File: src/rtl/sipo_buf_param.sv
// Parametrised serial-in/parallel-out capture buffer for the DUFT scan path.
// Build option: define SIPO_MSB_FIRST_EN to shift MSB-first instead of LSB-first.
module sipo_buf_param #(
    parameter int WORD_W = 32,
    parameter int DEPTH  = 64,
    parameter int CHAINS = 1,
    localparam int ADDR_W = $clog2(DEPTH)
) (
    input  logic              clk,
    input  logic              reset,
    input  logic [CHAINS-1:0] sin,
    output logic [WORD_W-1:0] pout,
    input  logic              val_op,
    input  logic [1:0]        op,
    input  logic [ADDR_W:0]   scan_words,
    output logic              op_ack,
    output logic              op_commit,
    output logic              scaning,
    output logic [ADDR_W:0]   wcount,
    output logic              ovf
);
    localparam int K  = WORD_W / CHAINS;
    localparam int BW = (K > 1) ? $clog2(K) : 1;
    localparam logic [BW-1:0]   K_LAST  = BW'(K - 1);
    localparam logic [ADDR_W:0] DEPTH_C = (ADDR_W + 1)'(DEPTH);

    localparam logic [1:0] OP_SCAN  = 2'b00;
    localparam logic [1:0] OP_READ  = 2'b01;
    localparam logic [1:0] OP_CLEAR = 2'b10;

    typedef enum logic [1:0] {S_IDLE, S_SCAN, S_READ, S_COMMIT} state_t;

    state_t            state;
    logic [1:0]        op_q;
    logic [WORD_W-1:0] sr;
    logic [WORD_W-1:0] sr_next;
    logic [BW-1:0]     bcnt;
    logic [ADDR_W:0]   wptr;
    logic [ADDR_W:0]   rptr;
    logic [ADDR_W:0]   words_q;
    logic [ADDR_W:0]   wdone;
    logic              rd_hit;
    logic [WORD_W-1:0] rd_q;
    logic [WORD_W-1:0] mem [DEPTH];

    logic word_done;
    logic last_word;
    logic wr_en;

    generate
        if (K == 1) begin : g_one_beat
            assign sr_next = sin;
        end else begin : g_shift
`ifdef SIPO_MSB_FIRST_EN
            assign sr_next = {sr[WORD_W-CHAINS-1:0], sin};
`else
            assign sr_next = {sin, sr[WORD_W-1:CHAINS]};
`endif
        end
    endgenerate

    assign word_done = (state == S_SCAN) && (bcnt == K_LAST);
    assign last_word = word_done && (wdone == words_q - 1'b1);
    // A word completing with the buffer full is dropped, not wrapped.
    assign wr_en     = word_done && (wcount != DEPTH_C);

    always_ff @(posedge clk) begin
        if (wr_en)
            mem[wptr[ADDR_W-1:0]] <= sr_next;
        rd_q <= mem[rptr[ADDR_W-1:0]];
    end

    always_ff @(posedge clk or negedge reset) begin
        if (!reset) begin
            state     <= S_IDLE;
            op_q      <= OP_SCAN;
            sr        <= '0;
            bcnt      <= '0;
            wptr      <= '0;
            rptr      <= '0;
            words_q   <= '0;
            wdone     <= '0;
            rd_hit    <= 1'b0;
            pout      <= '0;
            op_ack    <= 1'b0;
            op_commit <= 1'b0;
            scaning   <= 1'b0;
            wcount    <= '0;
            ovf       <= 1'b0;
        end else begin
            op_ack    <= 1'b0;
            op_commit <= 1'b0;
            case (state)
                S_IDLE: begin
                    if (val_op) begin
                        op_ack <= 1'b1;
                        op_q   <= op;
                        rd_hit <= (rptr < wcount);
                        if (op == OP_SCAN && scan_words != '0) begin
                            state   <= S_SCAN;
                            scaning <= 1'b1;
                            words_q <= scan_words;
                            wdone   <= '0;
                            bcnt    <= '0;
                        end else begin
                            // READ state doubles as the single ack cycle for
                            // CLEAR, reserved and zero-length SCAN.
                            state <= S_READ;
                        end
                    end
                end
                S_SCAN: begin
                    sr <= sr_next;
                    if (word_done) begin
                        bcnt  <= '0;
                        wdone <= wdone + 1'b1;
                        if (wr_en) begin
                            wptr   <= wptr + 1'b1;
                            wcount <= wcount + 1'b1;
                        end else begin
                            ovf <= 1'b1;
                        end
                        if (last_word) begin
                            state     <= S_COMMIT;
                            scaning   <= 1'b0;
                            op_commit <= 1'b1;
                        end
                    end else begin
                        bcnt <= bcnt + 1'b1;
                    end
                end
                S_READ: begin
                    state     <= S_COMMIT;
                    op_commit <= 1'b1;
                    case (op_q)
                        OP_READ: begin
                            if (rd_hit) begin
                                pout <= rd_q;
                                rptr <= rptr + 1'b1;
                            end else begin
                                pout <= '0;
                            end
                        end
                        OP_CLEAR: begin
                            wptr   <= '0;
                            rptr   <= '0;
                            wcount <= '0;
                            ovf    <= 1'b0;
                            pout   <= '0;
                        end
                        default: ;
                    endcase
                end
                S_COMMIT: state <= S_IDLE;
                default:  state <= S_IDLE;
            endcase
        end
    end
endmodule

File: config.mk
export PLATFORM = asap7
export DESIGN_NAME = sipo_buf_param
export DESIGN_NICKNAME = d
export VERILOG_FILES = /design/src/rtl/sipo_buf_param.sv
export SDC_FILE = /design/constraint.sdc
export NUM_CORES = 2
export LEC_CHECK = 0
export BUFFER_PORTS_ARGS = -buffer_cell BUFx2_ASAP7_75t_R
export CORE_MARGIN = 1
export CORE_UTILIZATION = 57
export CORNER = TC
export DETAILED_ROUTE_END_ITERATION = 10
export PLACE_DENSITY = 0.78
export SETUP_SLACK_MARGIN = 30.0
export SYNTH_ARGS = -nofsm -noshare
export SYNTH_HDL_FRONTEND = slang
export SYNTH_SLANG_ARGS = --single-unit
File: constraint.sdc
# times in ps, capacitances in fF
create_clock -name clk -period 380 [get_ports clk]
set_input_delay 19 -clock clk [delete_from_list [all_inputs] [get_ports clk]]
set_output_delay 19 -clock clk [all_outputs]
set_load 2 [all_outputs]
==> summary by stage <==
Cells and area
Cells with a size suffix above 1 make up between 40 and 50% of the layout. The number of nets at the end of the flow is 11300. Relative to the synthesized area, the layout overhead comes to 9.675%. The layout has between 10000 and 15000 filler cells.

The area of combinational cells with multiple inputs is approximately 760 µm². The area taken by flip-flops and latches is between 600 and 700 µm². Cells fill between 60% and 70% of the core in the end. The count of inserted antenna diode cells is 0.

STA
The hold violation total from the final report is 0. For the final routed database, the setup TNS stands at -24892 ps. For the pin with the worst max-slew slack, the measured transition is around 330 ps.

In this run the tightest slew margin relative to its limit is -1.647%. The post-route worst hold slack is about 21 ps. The maximum clock skew at final layout is around 17 ps. After layout, the worst path uses 111.7% of the clock period. Once routing completed, OpenROAD measured the worst setup slack at -44.49 ps. The total count of max-transition violations in the final report came to 8.

Setup violations remaining at the end of the flow were counted as 1752. Setup repair after global routing could not meet its margin everywhere. The maximum frequency from static timing analysis is 2.356 GHz. The clock period minus worst slack is between 400 and 500 ps.

Floorplanning
The initial standard-cell utilization of the core is a little under three fifths. The area of the core is 2615 µm². The die covers about 2800 µm². The floorplan step set the die height to ~53 µm. The die boundary width is approximately 53 µm. The standard-cell row count is 189. 56 I/O pins were placed.

Place
The detailed placer's ending HPWL is 28040 µm. Routability-driven placement finished with a final weighted congestion of between 0.6 and 0.7. Input and output buffers added on the ports amount to 55.

The worst-case setup slack after placement is -34.69 ps.

Synthesis
The top cell type by area accounts for 40.47% of the synthesized area. For this run, the number of Yosys warnings is 1. For this run, asynchronously set or reset flops after synthesis account for 5.066%. A synthesized cell averages 0.1344 µm². The number of distinct standard cells referenced by the synthesized netlist is 43. In the synthesized netlist the dominant register cell turns out to be DFFHQNx1_ASAP7_75t_R.

Counting flops and latches in the post-synthesis netlist gives roughly 2200. The dominant cell by count in the synthesized netlist is AND2x2_ASAP7_75t_R. The cell count after synthesis is roughly 11000.

Summed over all instances, the cell type with the most area after synthesis is DFFHQNx1_ASAP7_75t_R. By count the netlist is led by 2345 x AND2x2_ASAP7_75t_R, 2080 x DFFHQNx1_ASAP7_75t_R, 1780 x AOI21x1_ASAP7_75t_R. Summing the sequential cell areas from Yosys gives approximately 43% of the chip area. Ranked by total cell area, the synthesized netlist is headed by DFFHQNx1_ASAP7_75t_R 40%, AOI21x1_ASAP7_75t_R 14%, AND2x2_ASAP7_75t_R 14%. The mapped cell area is roughly 1500 µm².

Worst hold path
In this run the worst hold path is classified as primary input to register.

Drt
The via count of the routed design is 107500. For this block, the routed nets add up to roughly 42000 µm of wire. In this run, the number of DRC markers left after iteration 0 of detailed routing was around 2500. The routed length per instance is between 3 and 4 µm.

Once detail routing completed, the nets flagged for antenna violations numbered 0. Using the TritonRoute via totals, the vias-per-cell ratio works out to roughly 9.0. Detailed routing placed a total of 20590 µm of wire on M3. The number of remaining DRC errors is 0. The M4 layer wire length in the routed design is ~7000 µm. The M2 routed wirelength after detailed routing is about 13000 µm.

The pre-antenna-repair detailed-routing pass consisted of 8 iterations.

Power
The analysis attributes to cell leakage a power of between 1500 and 2000 nW. For this design the total switching power over the nets is 7.818 mW. Sequential cells burn between 30% and 40% of the power.

The cell internal power dissipation is ~14 mW. The share of total power dissipated in the clock network is ~28%. The power share of the combinational group is roughly 38%. The fraction of power spent switching nets is 36.17%. Across the VDD grid, the largest voltage drop is between 10 and 15 mV.

The total power after layout is ~22 mW. Power spread over the standard cell area amounts to approximately 13000 nW/µm².

Run status
The flow ran to the end, but the final reports show violations. The checks that failed: max-slew violations, negative setup slack.

Critical path
STA classifies the critical path endpoint as a register. The slowest cell on the critical path is DFFASRHQNx1_ASAP7_75t_R. The startpoint-to-endpoint class of the critical path is register to register. In this design, the stage delay of the slowest critical-path cell is approximately 79 ps. The largest fanout of any net on the critical path is between 80 and 90. The dominant delay contributor by cell family on the critical path is simple AND/OR/NAND/NOR gates. For the worst setup path, the data required time is about 480 ps. The critical path goes through BUFx24 > BUFx6f > AND2x2 > OA21x2 > OR5x1 > OA211x2. The critical path startpoint category is a register. Together, buffers and inverters on the worst path number 2. The arrival time of data at the critical path endpoint is 527 ps.

Flow run
The total of max-cap violations is 0.

CTS
The tree is rooted in a BUFx16f_ASAP7_75t_R. TritonCTS built the clock tree. The number of H-tree levels is 3.

The maximum count of clock buffers along a single path is 3. After clock tree synthesis, the clock-pin slew on the worst setup and hold paths is roughly 18 ps. Counting the buffers created by CTS gives 114.

The clock net in this run drives a total of 2191 sinks. At the later pin of the worst-skew pair, clock insertion delay measures roughly 120 ps.

GRT
Entering global routing, the biggest net connects 83 pins. The global route total overflow is 0. The number of global-route vias before repair is ~92000. The global routing usage summed across all routing layers is between 15 and 20%. The first global-routing pass estimated 58310 µm of wire.
[kinds of logic (layout without fill, tap and decap cells)]
group	count (synthesis)	after routing	share of synthesized area, %
buffers and inverters	1544	1669	6.928
and+or+nand+nor	3653	3653	21.48
other	1	111	0.002918
AOI/OAI and AO/OA	3744	3744	28.15
xor gates and xnor gates	16	16	0.1712
DFF	2191	2191	43.27
[state kept, by name, indices dropped and copies added (netlist names), 2 cells and up]
register  flops
state         2
wdone         7
op_q          2
wptr          6
sr           31
rptr          7
rd_q         32
bcnt          5
mem        2048
pout         32
wcount        7
words_q       7
[worst reg2reg max path: cells and delay by family (launching register included)]
kind | cells | stage delay (ps)
DFF | 1 | 79
AOI/OAI and AO/OA | 2 | 69
buffers and inverters | 2 | 115
and+or+nand+nor | 2 | 150
[power by group through the flow]
| stage | clock, mW | sequential [mW] | combinational, mW |
|---|---|---|---|
| 6_report | 6.09 | 7.33 | 8.20 |
| 5_1_grt | 6.24 | 7.33 | 8.31 |
| 4_1_cts | 6.05 | 7.35 | 7.31 |
| 3_5_place_dp | 0 | 7.57 | 7.24 |
| 3_3_place_gp | 0 | 7.56 | 7.21 |
| 2_1_floorplan | 0 | 7.46 | 5.46 |
[per-stage QoR]
step / instance area, µm² / std cells
6_report: 1644 / 11950
5_1_grt: 1644 / 11950
4_1_cts: 1615 / 11840
3_5_place_dp: 1537 / 11530
3_3_place_gp: 1537 / 11530
2_1_floorplan: 1512 / 11260
[layout by cell type, fill, tap and decap left out, drive strengths merged, types with 3 or more instances in the layout]
cell type  count
NAND2        720
XOR2           3
DFFHQN      2080
AOI211         6
AO22         103
DFFASRHQN    111
AOI21       1780
TIEHI        111
OR3          213
CKINVDC        4
OR4           50
OA211        430
OA33          22
AO32          11
AO21         689
NOR2          58
AOI221        10
AND4          19
OA21         361
OAI22         12
AND2        2345
OAI21        129
INV          486
AO221        101
OA22           9
OR2          117
OR5           13
BUF         1179
AO222         40
AOI22         37
AND3         115
XNOR2         13
[final timing paths]
path                       cells past startpoint      from  endpoint  slack (ps)
max                                            6   rptr[3]  rd_q[17]         -44
min reg2reg                                    2  rd_q[19]  pout[19]          50
min in group asynchronous                      7     reset    sr[28]          21
max reg2reg                                    6   rptr[3]  rd_q[17]         -44
max in group asynchronous                      7     reset  wdone[3]         284
min                                            7    val_op    op_ack          21
[what timing repair did]
item | CTS | global route
endpoints found under the setup margin | 2089 | 2120
pin swaps | 10 | 81
hold buffers | 70 | 0
gates cloned | 27 | 59
setup buffers | 3 | 54
gates resized for setup | 135 | 350
endpoints found under the hold margin | 152 | 0
[layer usage]
layer | up-vias | track usage, % | share of wire (%)
M7 | - | 0.1279 | 0.12
M6 | 10 | 0.09738 | 0.17
M5 | 53 | 3.698 | 3.4
M4 | 844 | 5.965 | 17
M3 | 9274 | 34.81 | 49
M2 | 59850 | 37.36 | 31
M1 | 37460 | - | -
[final cells by class]
cell class	instances	share of cell area, %
multi-input combinational	7413	46.19
sequential	2191	39.46
timing repair buffer	1005	7.878
clock buffer	174	3.683
inverter	452	1.216
tap	569	1.009
tie	111	0.2954
clock inverter	38	0.2696
Power figures use the tool's default switching activity.
